File: src/rtl/loader_pkg.sv
`default_nettype none
// ============================================================================
//  Module      : loader_pkg
//  Description : Shared definitions for the instruction-RAM byte-stream
//                loader: FSM state encoding and frame word geometry.
//  Revision    : 1.0 - initial release
// ============================================================================
package loader_pkg;

    // Bytes per RAM word; words arrive big-endian (high byte first).
    localparam int WORD_BYTES = 2;

    // Loader FSM state encoding (explicit 3-bit width).
    typedef logic [2:0] state_t;

    localparam state_t LEN_HI  = 3'd0;  // waiting for word-count high byte
    localparam state_t LEN_LO  = 3'd1;  // waiting for word-count low byte
    localparam state_t DATA_HI = 3'd2;  // waiting for data word high byte
    localparam state_t DATA_LO = 3'd3;  // waiting for data word low byte
    localparam state_t WRITE   = 3'd4;  // one-cycle RAM write strobe
    localparam state_t CSUM    = 3'd5;  // waiting for checksum byte
    localparam state_t DONE    = 3'd6;  // image loaded, processor released
    localparam state_t ERR     = 3'd7;  // frame rejected

endpackage : loader_pkg
`default_nettype wire

File: src/rtl/loader_csum.sv
`default_nettype none
// ============================================================================
//  Module      : loader_csum
//  Description : 8-bit mod-256 running-sum accumulator over frame bytes.
//                o_is_zero reports whether the sum *including the byte
//                currently presented on i_byte* is zero, so the caller can
//                judge the checksum byte in the same cycle it is transferred.
//  Ports       : clk       - clock
//                rst       - synchronous active-high reset, clears the sum
//                i_add     - accumulate i_byte at this clock edge
//                i_byte    - byte being transferred
//                o_is_zero - (sum + i_byte) mod 256 == 0
//  Revision    : 1.0 - initial release
// ============================================================================
module loader_csum (
    input  logic       clk,
    input  logic       rst,
    input  logic       i_add,
    input  logic [7:0] i_byte,
    output logic       o_is_zero
);

    logic [7:0] r_sum;
    logic [7:0] w_sum_next;

    assign w_sum_next = r_sum + i_byte;
    assign o_is_zero  = (w_sum_next == 8'h00);

    always_ff @(posedge clk) begin
        if (rst) begin
            r_sum <= 8'h00;
        end else if (i_add) begin
            r_sum <= w_sum_next;
        end
    end

endmodule : loader_csum
`default_nettype wire

File: src/rtl/ir_loader.sv
`default_nettype none
// ============================================================================
//  Module      : ir_loader
//  Description : Byte-stream program loader. Parses a frame of
//                {LEN_HI, LEN_LO, N x {DATA_HI, DATA_LO}, [CSUM]} and writes
//                the N big-endian 16-bit words into instruction RAM starting
//                at address 0. exec is raised only once a full frame has been
//                accepted; error is raised (sticky) when a frame is rejected.
//  Build option: LOADER_CHECKSUM_EN - adds a trailing checksum byte; the
//                mod-256 sum of all frame bytes must be zero.
//  Ports       : clock    - clock, all state changes on posedge
//                reset    - synchronous active-high reset
//                rx_data  - incoming byte
//                rx_valid - rx_data valid this cycle
//                rx_ready - loader accepts a byte this cycle
//                m_data   - RAM write data
//                m_addr   - RAM write address
//                m_wren   - RAM write enable, one-cycle pulse per word
//                busy     - frame in progress
//                exec     - processor run enable (DONE only)
//                error    - frame error (ERR only)
//  Revision    : 1.0 - initial release
// ============================================================================
module ir_loader
    import loader_pkg::*;
#(
    parameter int ADDR_W    = 12,
    parameter int MAX_WORDS = 4096
) (
    input  logic                    clock,
    input  logic                    reset,
    input  logic [7:0]              rx_data,
    input  logic                    rx_valid,
    output logic                    rx_ready,
    output logic [8*WORD_BYTES-1:0] m_data,
    output logic [ADDR_W-1:0]       m_addr,
    output logic                    m_wren,
    output logic                    busy,
    output logic                    exec,
    output logic                    error
);

    // Length limit widened by one bit so MAX_WORDS up to 65536 compares cleanly.
    localparam logic [16:0] c_max_words = 17'(MAX_WORDS);

    // State entered once the last word (or an empty length) has been handled.
`ifdef LOADER_CHECKSUM_EN
    localparam state_t c_after_frame = CSUM;
`else
    localparam state_t c_after_frame = DONE;
`endif

    state_t      r_state;
    state_t      w_next_state;

    logic        w_xfer;
    logic [7:0]  r_len_hi;
    logic [7:0]  r_data_hi;
    logic [15:0] r_len;
    logic [15:0] r_written;
    logic [15:0] w_written_inc;
    logic [15:0] w_len_rx;
    logic        w_len_too_big;
    logic        w_csum_ok;

    logic        w_rx_ready_d;
    logic        w_wren_d;
    logic        w_busy_d;
    logic        w_exec_d;
    logic        w_error_d;

    // A byte moves only when both sides agree; rx_ready is registered, so
    // rx_valid is naturally ignored in WRITE/DONE/ERR.
    assign w_xfer        = rx_valid & rx_ready;
    assign w_len_rx      = {r_len_hi, rx_data};
    assign w_len_too_big = ({1'b0, w_len_rx} > c_max_words);
    assign w_written_inc = r_written + 16'd1;

`ifdef LOADER_CHECKSUM_EN
    loader_csum u_csum (
        .clk       (clock),
        .rst       (reset),
        .i_add     (w_xfer),
        .i_byte    (rx_data),
        .o_is_zero (w_csum_ok)
    );
`else
    // CSUM is unreachable without the checksum option.
    assign w_csum_ok = 1'b1;
`endif

    // ------------------------------------------------------------------
    // State register (registered outputs follow the next state so that
    // every output is a flop and is valid for the whole state cycle).
    // ------------------------------------------------------------------
    always_ff @(posedge clock) begin
        if (reset) begin
            r_state  <= LEN_HI;
            rx_ready <= 1'b0;
            m_wren   <= 1'b0;
            busy     <= 1'b0;
            exec     <= 1'b0;
            error    <= 1'b0;
        end else begin
            r_state  <= w_next_state;
            rx_ready <= w_rx_ready_d;
            m_wren   <= w_wren_d;
            busy     <= w_busy_d;
            exec     <= w_exec_d;
            error    <= w_error_d;
        end
    end

    // ------------------------------------------------------------------
    // Next-state logic
    // ------------------------------------------------------------------
    always_comb begin
        w_next_state = r_state;
        case (r_state)
            LEN_HI: begin
                if (w_xfer) w_next_state = LEN_LO;
            end
            LEN_LO: begin
                if (w_xfer) begin
                    if (w_len_rx == 16'd0) begin
                        w_next_state = c_after_frame;
                    end else if (w_len_too_big) begin
                        w_next_state = ERR;
                    end else begin
                        w_next_state = DATA_HI;
                    end
                end
            end
            DATA_HI: begin
                if (w_xfer) w_next_state = DATA_LO;
            end
            DATA_LO: begin
                if (w_xfer) w_next_state = WRITE;
            end
            WRITE: begin
                // r_written counts words completed before this one.
                if (w_written_inc == r_len) begin
                    w_next_state = c_after_frame;
                end else begin
                    w_next_state = DATA_HI;
                end
            end
            CSUM: begin
                if (w_xfer) w_next_state = w_csum_ok ? DONE : ERR;
            end
            DONE:    w_next_state = DONE;
            ERR:     w_next_state = ERR;
            default: w_next_state = ERR;
        endcase
    end

    // ------------------------------------------------------------------
    // Output decode, evaluated on the next state and then registered.
    // ------------------------------------------------------------------
    always_comb begin
        w_rx_ready_d = 1'b0;
        w_wren_d     = 1'b0;
        w_busy_d     = 1'b0;
        w_exec_d     = 1'b0;
        w_error_d    = 1'b0;
        case (w_next_state)
            LEN_HI:  w_rx_ready_d = 1'b1;
            LEN_LO, DATA_HI, DATA_LO, CSUM: begin
                w_rx_ready_d = 1'b1;
                w_busy_d     = 1'b1;
            end
            WRITE: begin
                w_wren_d = 1'b1;
                w_busy_d = 1'b1;
            end
            DONE:    w_exec_d  = 1'b1;
            ERR:     w_error_d = 1'b1;
            default: w_error_d = 1'b1;
        endcase
    end

    // ------------------------------------------------------------------
    // Datapath: length capture, word assembly, address/word counters.
    // m_addr advances at the end of the WRITE cycle so it is stable while
    // m_wren is high; after the last word it equals N (mod 2**ADDR_W).
    // ------------------------------------------------------------------
    always_ff @(posedge clock) begin
        if (reset) begin
            r_len_hi  <= 8'h00;
            r_len     <= 16'd0;
            r_data_hi <= 8'h00;
            r_written <= 16'd0;
            m_data    <= '0;
            m_addr    <= '0;
        end else begin
            if (w_xfer && (r_state == LEN_HI)) begin
                r_len_hi <= rx_data;
            end
            if (w_xfer && (r_state == LEN_LO)) begin
                r_len <= w_len_rx;
            end
            if (w_xfer && (r_state == DATA_HI)) begin
                r_data_hi <= rx_data;
            end
            if (w_xfer && (r_state == DATA_LO)) begin
                m_data <= {r_data_hi, rx_data};
            end
            if (r_state == WRITE) begin
                m_addr    <= m_addr + ADDR_W'(1);
                r_written <= w_written_inc;
            end
        end
    end

endmodule : ir_loader
`default_nettype wire

File: config.mk
export PLATFORM = ihp-sg13g2
export DESIGN_NAME = ir_loader
export DESIGN_NICKNAME = d
export VERILOG_FILES = /design/src/rtl/loader_pkg.sv /design/src/rtl/loader_csum.sv /design/src/rtl/ir_loader.sv
export SDC_FILE = /design/constraint.sdc
export NUM_CORES = 1
export LEC_CHECK = 0
export BUFFER_PORTS_ARGS = -buffer_cell sg13g2_buf_4
export CAP_MARGIN = 10
export CORE_ASPECT_RATIO = 0.7
export CORE_MARGIN = 20
export CORE_UTILIZATION = 50
export CTS_BUF_LIST = sg13g2_buf_4
export CTS_CLUSTER_SIZE = 6
export DETAILED_ROUTE_END_ITERATION = 6
export PLACE_DENSITY_LB_ADDON = 0.12
export SYNTH_ARGS = -nofsm -noshare
export SYNTH_HDL_FRONTEND = slang
export SYNTH_SLANG_ARGS = --single-unit
File: constraint.sdc
create_clock -name clock -period 2.9 [get_ports clock]
set_input_delay 0.145 -clock clock [delete_from_list [all_inputs] [get_ports clock]]
set_output_delay 0.145 -clock clock [all_outputs]
set_load 0.02 [all_outputs]
After elaboration in Yosys (flattened, before gate mapping) --
Index checks and enable logic that the tools add are counted.
Storage, ports and cells: output and inout port bits 33, flip-flop bits (word level) 84, logic and storage cells 54, input bits 11
Operators by class: $add $sub $neg 2, equal/unequal tests 15, $lt $le $gt $ge 1, multiplexer cells 14, reduce and logical (&&, ||, !) cells 9, bitwise operators 1
Operators with widths (count):
- == test 3 bit, second input constant | 8
- two-way mux 3 bit | 8
- case mux 3 bit (8 select lines) | 1
- adder 16 x 1 -> 16 bit, second input constant | 1
- == test 16 bit | 1
- > comparator 16 x 13 -> 1 bit, second input constant | 1
- zero test 16 bit | 1
- adder 12 x 1 -> 12 bit, second input constant | 1
- == test 3 x 2 -> 1 bit, second input constant | 4
- OR reduction 5 bit | 2
- == test 3 x 1 -> 1 bit, second input constant | 2
- zero test 3 bit | 2
- two-way mux 1 bit | 5
- logical AND 1 bit | 4
- bitwise AND 1 bit | 1

Logic depth before layout (Yosys ltp) --
Gate-level depths: netlist (run 1).
depth after elaboration 8, gate-level depth with buffers 10, depth with buffers taken out 7

Worst setup path before layout (run 1) --
Ideal clock, no wire load.
path type register to register, start reg r_written[5], end reg exec, clock period less this slack 1461 ps, slack 1439 ps, data required time 2781 ps, stages on the path, launching flop included 10, setup time 119 ps, arrival time 1342 ps, cell sequence dfrbpq_1 > buf_8 > nand4_1 > buf_4 > nor4_2 > xnor2_1 > or4_1 > or4_1 > o21ai_1 > and3_1
On the way: word-level cells in the longest chain between the ends 6
RTL lines:
- from (decl) | RTL line ir_loader.sv:60 | logic [15:0] r_written;
- from (signal assigned) | RTL line ir_loader.sv:210 | r_written <= w_written_inc;
- adder 16 x 1 -> 16 bit | RTL line ir_loader.sv:77 | assign w_written_inc = r_written + 16'd1;
- == test 16 bit | RTL line ir_loader.sv:142 | if (w_written_inc == r_len) begin
- two-way mux 3 bit | RTL line ir_loader.sv:142
- case mux 3 bit (8 select lines) | RTL line ir_loader.sv:119 | case (r_state)
- == test 3 bit | RTL line ir_loader.sv:166 | case (w_next_state)
- two-way mux 1 bit | RTL line ir_loader.sv:166
- to (signal assigned) | RTL line ir_loader.sv:109 | exec <= w_exec_d;
- to (decl) | RTL line ir_loader.sv:39 | output logic exec,
Every way passes these cells. A chain may end at the register's enable or synchronous reset.

Final worst setup path (run 1) --
start reg r_written[0], end reg exec
Same word-level chain as after synthesis.

==> results.yml, run 1 <==
run_status:
  outcome: "finished with violations"
  violations: "fanout limit"
layout:
  syn2layout_area_growth_pct: 17.2
  finalNetCount: 635
  diodes: 0
  instances_no_fill: 634
  fill_cells: 825
  drive_gt1_frac: 0.106
critical_path:
  crit_chain: "nand3_1, nor4_2, xnor2_1, or4_1, or4_1, o21ai_1, and3_1"
  cp-start-kind: "register"
  endpoint_kind: "register"
  max_stage_delay_ps: 400
  slowest_stage: "nand3_1"
  crit_arrival_ps: 2150
  cp_max_fo: 8
  critical_path_class: "register to register"
  critPathRequiredTime_ps: 3080
  crit_top_cell: "or4_1"
placed_design:
  gp_congestion: 0.500
  dp_hpwl_um: 10700
  dp_cells: 604
  portBuffers: 43
power_and_ir_drop:
  ir_drop_v: 0.00879
  powerDensity_nw_per_um2: 234
  cellLeakagePower_uw: 0.412
  design_power_total_uw: 2180
yosys:
  syn_avg_cell_area_sq_um: 16.4
  synth_cells: 485
  synth_warnings: 1
  synth_flop_cell: "dfrbpq_1"
  synth.most_common_cell: "nand2_1"
  synth_top_area_cell: "dfrbpq_1"
  yosysSeqAreaShare: 0.517
  synth_top_area_share: 0.517
  synth_top_cells_by_count: "111 x nand2_1, 84 x dfrbpq_1, 54 x a21oi_1"
  synth.distinct_cells: 31
  syn_area_sq_um: 7960
  synth_area_leaders: "dfrbpq_1 52%, nand2_1 10%, a21oi_1 6.2%, xor2_1 4.2%, xnor2_1 3.8%"
  ys_ff_latch: 84
die:
  num_tap_cells: 0
  die_y_um: 146
  std_cell_rows: 27
  start_util: 0.519
  core-area_sq_um: 15300
  die_area_sq_um: 27800
  io_pins: 44
  dieWidth_um: 191
flow_run:
  cap_violations: 0
sta:
  period_minus_slack_ps: 1970
  rsz0062_at_grt: "false"
  finalSetupViolations: 0
  tightest_slew_ps: 430
  post-route-period-util: 0.680
  timing.final.max_slew_violations: 0
  drv_fanout: 1
  fin_tns_setup_ps: 0
  maxSlewHeadroom: 0.829
  fmax_mhz: 507
  hold_viol: 0
  fin_skew_ps: 4.27
clock_network:
  numCtsBuffers: 17
  cts_setup_buffers: 0
  hold_buffers: 1
  cts.clk_slew.worst_paths_ps: 50
  cts_max_level: 4
  cts_resized: 0
  cts_tree: "done"
  root_buffer: "buf_4"
  insertion_delay_ps: 300
  clkSinkCount: 84
  cts_buffer_depth: 2
detailed_routing:
  routed_via_density: 5.47
  num_vias: 3466
  wl_metal4_um: 136
  drc: 0
  drt_iter0_markers: 180
  drt-metal2-wl_um: 6890
  drtPass1Iterations: 4
  ant_nets: 0
  routedWlPerCell_um: 21.6
  wl_um: 13700
  metal3_wirelength_um: 6650
grt:
  grt_use_total: 0.0697
  grt_pass1_wl_um: 22600
  grt_max_degree: 17
  grt_overflow: 0
  grt_pass1_vias: 3716
  antenna_found_initial: 0
min_path:
  hold_class: "input pin to register"
==> metrics by stage <==
| step | cell area (sq um) | utilization | setup WS [ps] | hold slack, ps |
|---|---|---|---|---|
| global route | 9330 | 0.608 | 769 | 3.53 |
| CTS | 9330 | 0.608 | 936 | 16.9 |
| finish | 9330 | 0.608 | 928 | 35.7 |
| detailed placement | 9000 | 0.587 | 958 | 292 |
| floorplan | 8560 | - | 1440 | 251 |
| global placement | 9000 | 0.587 | 1010 | 286 |
==> area by class of cell <==
class / instances / area [sq um] / area share
clock buffers: 17 / 247 / 0.0264
clock inverters: 12 / 65.3 / 0.00700
inverters: 6 / 32.7 / 0.00350
multi-input cells: 358 / 3410 / 0.365
flip-flops and latches: 84 / 4120 / 0.441
tie cells: 84 / 610 / 0.0653
repair buffers: 73 / 851 / 0.0912
==> routing by layer <==
metal	GRT usage	up-vias	part of all wire
Metal5	0	-	0
Metal4	0	0	0.0099
Metal3	0.122	33	0.49
Metal2	0.160	1557	0.50
Metal1	-	1876	-
==> path summary, 6_finish.rpt <==
kind	startpoint	cells past startpoint	to	slack [ps]
max reg2reg	r_written[0]	7	exec	930
max	r_written[0]	7	exec	930
min	rx_data[5]	3	r_len[5]	40
min reg2reg	r_data_hi[4]	2	m_data[12]	300
==> layout by cell type, fill, tap and decap left out, drive strengths merged, types with 11 or more instances in the layout <==
cell type  count
a21oi         54
buf           89
dfrbpq        84
inv           18
nand2        111
nand3         12
nor2          43
nor4          11
o21ai         16
tiehi         84
xnor2         21
xor2          23
==> power breakdown <==
| group | switching, uW | internal [uW] |
|---|---|---|
| clock network | 268 | 226 |
| logic | 66.9 | 32.0 |
| registers | 8.71 | 1580 |
==> worst max-delay path: cells and delay by family (launching register included) <==
kind	cells	cell delay, ps
compound gates	1	270
simple gates	5	1230
xor+xnor	1	100
flops	1	260
==> kinds of logic after synthesis <==
kind of cell / after synthesis / share of synthesized area
compound gates: 80 / 0.0951
xor+xnor: 44 / 0.0803
buf+inv: 42 / 0.0536
flops: 84 / 0.517
mux: 5 / 0.0114
other cells: 1 / 0.000912
simple gates: 229 / 0.242
==> state kept, by name, indices dropped and copies added, names as in the netlist, 3 cells and up <==
register,cells
m_data,16
r_written,16
r_len,16
r_len_hi,8
r_data_hi,8
m_addr,12
r_state,3
No activity file was read; power rests on OpenSTA's default activity.
==> run 2: changes to the inputs <==
--- a/config.mk
+++ b/config.mk
@@ -5,6 +5,7 @@
 export SDC_FILE = /design/constraint.sdc
 export NUM_CORES = 1
 export LEC_CHECK = 0
+export ABC_AREA = 1
 export BUFFER_PORTS_ARGS = -buffer_cell sg13g2_buf_4
 export CAP_MARGIN = 10
 export CORE_ASPECT_RATIO = 0.7
==> constraint.sdc (replaced) <==
create_clock -name clock -period 1.9 [get_ports clock]
set_input_delay 0.095 -clock clock [delete_from_list [all_inputs] [get_ports clock]]
set_output_delay 0.095 -clock clock [all_outputs]
set_load 0.02 [all_outputs]
==> results.yml, run 2 <==
yosys:
  synth_top_area_share: 0.551
  synth.most_common_cell: "dfrbpq_1"
  synth_flop_cell: "dfrbpq_1"
  syn_area_sq_um: 7470
  synth_area_leaders: "dfrbpq_1 55%, a21oi_1 8.1%, o21ai_1 7.9%, nand2_1 7.8%, inv_1 5.7%"
  synth_top_cells_by_count: "84 x dfrbpq_1, 80 x nand2_1, 78 x inv_1"
  synth_cells: 495
  synth_top_area_cell: "dfrbpq_1"
  synth_warnings: 1
  yosysSeqAreaShare: 0.551
  syn_avg_cell_area_sq_um: 15.1
  synth.distinct_cells: 28
  ys_ff_latch: 84
layout:
  layout_commonest_cell: "inv_1"
  fin_util: 0.657
  fill_cells: 748
  multi_input_area_sq_um: 2810
  drive_gt1_frac: 0.142
  diodes: 0
  regArea_sq_um: 4120
  finalNetCount: 692
  layout_common_cells: "85 x inv_1, 84 x tiehi, 81 x dfrbpq_1, 69 x nand2_1, 67 x a21oi_1"
  syn2layout_area_growth_pct: 26.2
  reg.largest.list: "m_data x16, r_len x16, r_written x16"
  post-route-cell-area_sq_um: 9430
critical_path:
  max_stage_delay_ps: 200
  endpoint_kind: "register"
  path_depth: 19
  critPathRequiredTime_ps: 2060
  crit_arrival_ps: 2060
  crit_top_cell: "nand3_1"
  slowest_stage: "dfrbpq_2"
  reg2reg_to: "busy"
  reg2reg_slack_ps: -4
  crit_chain: "nand3_1, nor3_2, buf_2, nand3_1, nor2_2, nand3_1, nand2b_1, buf_1, nand2_2, nand2_2, nand2_1, nor2b_2, nand3_1, nor2b_1, nand3_1, nand2_1, nand2_2, nand4_1, a21oi_1"
  crit_end: "busy"
  cp-start-kind: "register"
  startpoint: "r_written[0]"
  cp_max_fo: 3
  critical_path_class: "register to register"
  r2r_cells: 19
  crit_family: "simple AND/OR/NAND/NOR gates"
  path_buf_inv: 2
  r2r_start: "r_written[0]"
die:
  num_tap_cells: 0
  dieWidth_um: 186
  start_util: 0.521
  std_cell_rows: 26
  die_area_sq_um: 26500
  core-area_sq_um: 14300
  die_y_um: 142
  io_pins: 44
placed_design:
  dp_hpwl_um: 10400
  placed_area_sq_um: 8870
  gp_congestion: 0.511
  portBuffers: 43
clock_network:
  cts_tree: "done"
  cts_buffer_depth: 2
  clkSinkCount: 84
  root_buffer: "buf_4"
  cts_max_level: 4
  cts.clk_slew.worst_paths_ps: 50
  numCtsBuffers: 17
  insertion_delay_ps: 290
sta:
  hold_viol: 0
  fin_skew_ps: 4.18
  rsz0062_at_grt: "true"
  finalSetupViolations: 1
  period_minus_slack_ps: 1900
  fin_ws_ps: -3.56
  fmax_mhz: 525
  fin_tns_setup_ps: -3.56
  timing.final.max_slew_violations: 0
  post-route-period-util: 1.00
  whs_ps: 34.2
  tightest_slew_ps: 234
  maxSlewHeadroom: 0.907
  drv_fanout: 1
grt:
  grt_pass1_wl_um: 21200
  grt_use_total: 0.0701
  grt_overflow: 0
  grt_max_degree: 17
  grt_pass1_vias: 3590
  antenna_found_initial: 0
power_and_ir_drop:
  power.switching_uw: 573
  power.internal_uw: 2900
  swShare: 0.165
  ir_drop_v: 0.00625
  power_frac_seq: 0.717
  powerDensity_nw_per_um2: 368
  combPwrFrac: 0.068
  pwr-share-clk: 0.215
  cellLeakagePower_uw: 0.350
detailed_routing:
  wl_um: 13200
  wl_metal4_um: 234
  routedWlPerCell_um: 19.1
  drc: 0
  drt-metal2-wl_um: 6900
  metal3_wirelength_um: 6080
  num_vias: 3564
  ant_nets: 0
  routed_via_density: 5.16
  drtPass1Iterations: 4
  drt_iter0_markers: 160
run_status:
  violations: "fanout limit, setup timing"
  outcome: "finished with violations"
min_path:
  hold_class: "input pin to register"
flow_run:
  cap_violations: 0
## run 2: cell count changes after synthesis, moves of 10 or more
cell     delta
o21ai_1    +49
inv_1      +72
a21oi_1    +13
nand2_1    -31
xor2_1     -21
nor2_1     -10
xnor2_1    -13
## run 2: worst min path at each step
stage	from	to	slack (ps)	depth (start not counted)
floorplan	rx_data[0]	r_data_hi[0]	210	2
global placement	m_data[12]	m_data[12]	280	2
detailed placement	m_data[1]	m_data[1]	280	2
CTS	rx_data[0]	r_data_hi[0]	0.3	3
global route	rx_data[7]	r_len[7]	20	3
finish	rx_data[7]	r_len_hi[7]	30	3
## run 2: cells by family after synthesis
logic type / count (synthesis) / share of synthesized area
AND/OR/NAND/NOR: 167 / 0.184
AO/OA/AOI/OAI: 135 / 0.165
buffers and inverters: 98 / 0.0794
flip-flops: 84 / 0.551
XOR/XNOR: 10 / 0.0194
other: 1 / 0.000972
## run 2: stage by stage
| step | worst slack (ps) | total power [uW] | std cells |
|---|---|---|---|
| 3_3_place_gp | 16.4 | 2730 | 648 |
| 6_report | -3.56 | 3470 | 691 |
| 3_5_place_dp | -8.00 | 2740 | 648 |
| 4_1_cts | 0.485 | 3490 | 679 |
| 5_1_grt | -207 | 3600 | 691 |
| 2_1_floorplan | 63.5 | 2660 | 578 |
## run 2: area by class of cell
type | count | share of cell area
Sequential cell | 84 | 0.437
Clock inverter | 12 | 0.00693
Clock buffer | 17 | 0.0262
Timing Repair Buffer | 103 | 0.120
Tie cell | 84 | 0.0647
Multi-Input combinational cell | 312 | 0.298
Inverter | 79 | 0.0472
## run 2: power by group through the flow
stage | Clock [uW] | Combinational, uW | Sequential [uW]
3_5_place_dp | 0 | 217 | 2520
6_report | 747 | 235 | 2490
4_1_cts | 779 | 219 | 2490
2_1_floorplan | 0 | 140 | 2520
5_1_grt | 850 | 265 | 2490
3_3_place_gp | 0 | 215 | 2520
## run 2: routing by layer
metal | part of all wire | GRT usage | vias up
Metal1 | - | - | 1967
Metal2 | 0.52 | 0.165 | 1548
Metal3 | 0.46 | 0.120 | 49
Metal4 | 0.018 | 0 | 0
Metal5 | 0 | 0 | -
## run 2: worst min-delay path: stages
cell and delay (ps):
buf_4 80, o21ai_1 90, a21oi_1 30
## run 2: what timing repair did
item                                    4_1_cts  5_1_grt
hold buffers                                  0        6
setup buffers                                 2        6
pin swaps                                     0       10
endpoints found under the setup margin        3        7
gates cloned                                  0        0
gates resized for setup                       1       27
endpoints found under the hold margin         0       10
==> run 3: changes to the inputs <==
--- a/config.mk
+++ b/config.mk
@@ -9,12 +9,12 @@
 export BUFFER_PORTS_ARGS = -buffer_cell sg13g2_buf_4
 export CAP_MARGIN = 10
 export CORE_ASPECT_RATIO = 0.7
-export CORE_MARGIN = 20
+export CORE_MARGIN = 25
 export CORE_UTILIZATION = 50
 export CTS_BUF_LIST = sg13g2_buf_4
 export CTS_CLUSTER_SIZE = 6
 export DETAILED_ROUTE_END_ITERATION = 6
-export PLACE_DENSITY_LB_ADDON = 0.12
+export PLACE_DENSITY = 0.71
 export SYNTH_ARGS = -nofsm -noshare
 export SYNTH_HDL_FRONTEND = slang
 export SYNTH_SLANG_ARGS = --single-unit
==> results.yml, run 3 (synthesis results as in run 2) <==
run_status:
  outcome: "finished with violations"
  violations: "fanout limit, setup timing"
grt:
  grt_pass1_vias: 3796
  grt_overflow: 0
  grt_use_total: 0.0632
  grt_pass1_wl_um: 22300
  grt_max_degree: 17
  antenna_found_initial: 0
clock_network:
  root_buffer: "buf_4"
  cts_max_level: 4
  cts.clk_slew.worst_paths_ps: 50
  cts_tree: "done"
  numCtsBuffers: 17
  clkSinkCount: 84
  insertion_delay_ps: 290
  cts_buffer_depth: 2
sta:
  tightest_slew_ps: 195
  fin_skew_ps: 7.00
  finalSetupViolations: 5
  period_minus_slack_ps: 1990
  rsz0062_at_grt: "true"
  hold_viol: 0
  fin_ws_ps: -91.6
  drv_fanout: 1
  timing.final.max_slew_violations: 0
  maxSlewHeadroom: 0.922
  fmax_mhz: 502
  whs_ps: 14.3
  post-route-period-util: 1.05
min_path:
  hold_class: "input pin to register"
  worstHoldStart: "rx_data[6]"
placed_design:
  dp_hpwl_um: 10600
  gp_congestion: 0.477
  portBuffers: 43
  placed_area_sq_um: 8870
  dp_cells: 648
power_and_ir_drop:
  ir_drop_v: 0.00523
  powerDensity_nw_per_um2: 371
  cellLeakagePower_uw: 0.348
  design_power_total_uw: 3480
layout:
  diodes: 0
  fin_util: 0.656
  syn2layout_area_growth_pct: 25.6
  instances_no_fill: 692
  drive_gt1_frac: 0.134
  layout_common_cells: "85 x inv_1, 84 x tiehi, 81 x dfrbpq_1, 70 x nand2_1, 67 x a21oi_1"
  layout_commonest_cell: "inv_1"
  reg.largest.list: "m_data x16, r_len x16, r_written x16"
  post-route-cell-area_sq_um: 9380
  finalNetCount: 693
critical_path:
  crit_end: "busy"
  startpoint: "r_written[0]"
  crit_chain: "nand3_1, nor3_2, nand4_1, nor3_2, nand3_1, buf_4, nor3_2, nand3_1, nand3_1, nand2_2, nand3_1, nand2_1, nand2_2, buf_1, nand4_1, a21oi_1"
  critPathRequiredTime_ps: 2060
  r2r_cells: 16
  critical_path_class: "register to register"
  reg2reg_slack_ps: -90
  crit_top_cell: "nand3_1"
  crit_arrival_ps: 2150
  slowest_stage: "dfrbpq_2"
  r2r_start: "r_written[0]"
  cp_max_fo: 4
  endpoint_kind: "register"
  max_stage_delay_ps: 200
  reg2reg_to: "busy"
  cp-start-kind: "register"
detailed_routing:
  ant_nets: 0
  drc: 0
  drt_iter0_markers: 178
  routedWlPerCell_um: 19.3
  routed_via_density: 5.25
  drtPass1Iterations: 4
  wl_um: 13400
  num_vias: 3632
die:
  io_pins: 44
  std_cell_rows: 26
  start_util: 0.523
  die_y_um: 152
  die_area_sq_um: 29900
  dieWidth_um: 196
  num_tap_cells: 0
  core-area_sq_um: 14300
flow_run:
  cap_violations: 0
==> run 3: per-layer routing <==
layer	vias to the layer above	wire length (um)	part of all wire	GRT usage
Metal5	-	0	0	0
Metal2	1572	7210	0.54	0.158
Metal3	82	5820	0.44	0.101
Metal1	1978	-	-	-
Metal4	0	336	0.025	0.000440
==> run 3: worst min path at each step <==
| stage | endpoint | slack [ps] | cells past startpoint |
|---|---|---|---|
| 2_1_floorplan | r_data_hi[0] | 210 | 2 |
| 3_3_place_gp | m_data[9] | 280 | 2 |
| 3_5_place_dp | r_data_hi[4] | 280 | 2 |
| 4_1_cts | r_len_hi[0] | 6 | 3 |
| 5_1_grt | m_data[6] | 2 | 3 |
| 6_report | r_len[6] | 10 | 3 |
==> run 3: per-stage QoR <==
stage	TNS [ps]	setup slack (ps)
after floorplan	0	63.5
after global placement	0	35.2
after detailed placement	-274	-91.1
after CTS	-10.3	-6.55
after global routing	-1240	-271
final	-353	-91.6
==> run 3: critical path, delay by kind of cell (launching register included) <==
| family | cells | cell delay (ps) |
|---|---|---|
| flops | 1 | 200 |
| compound gates | 1 | 90 |
| buf+inv | 2 | 170 |
| simple gates | 13 | 1400 |
==> run 3: repair_timing <==
action | CTS | global route
setup endpoints to repair | 5 | 8
hold buffers | 1 | 1
endpoints found under the hold margin | 4 | 1
setup buffers | 6 | 7
pin swaps | 4 | 8
gates resized for setup | 7 | 15
==> run 3: cell type report <==
cell class | count | area (sq um)
Inverter | 79 | 445
Sequential cell | 84 | 4120
Tie cell | 84 | 610
Timing Repair Buffer | 104 | 1100
Fill cell | 739 | 4910
Multi-Input combinational cell | 312 | 2800
Clock inverter | 12 | 65.3
Clock buffer | 17 | 247
==> run 3: report_power, final <==
part	switching, uW	internal (uW)
logic	146	85.0
registers	25.5	2460
clock network	410	345
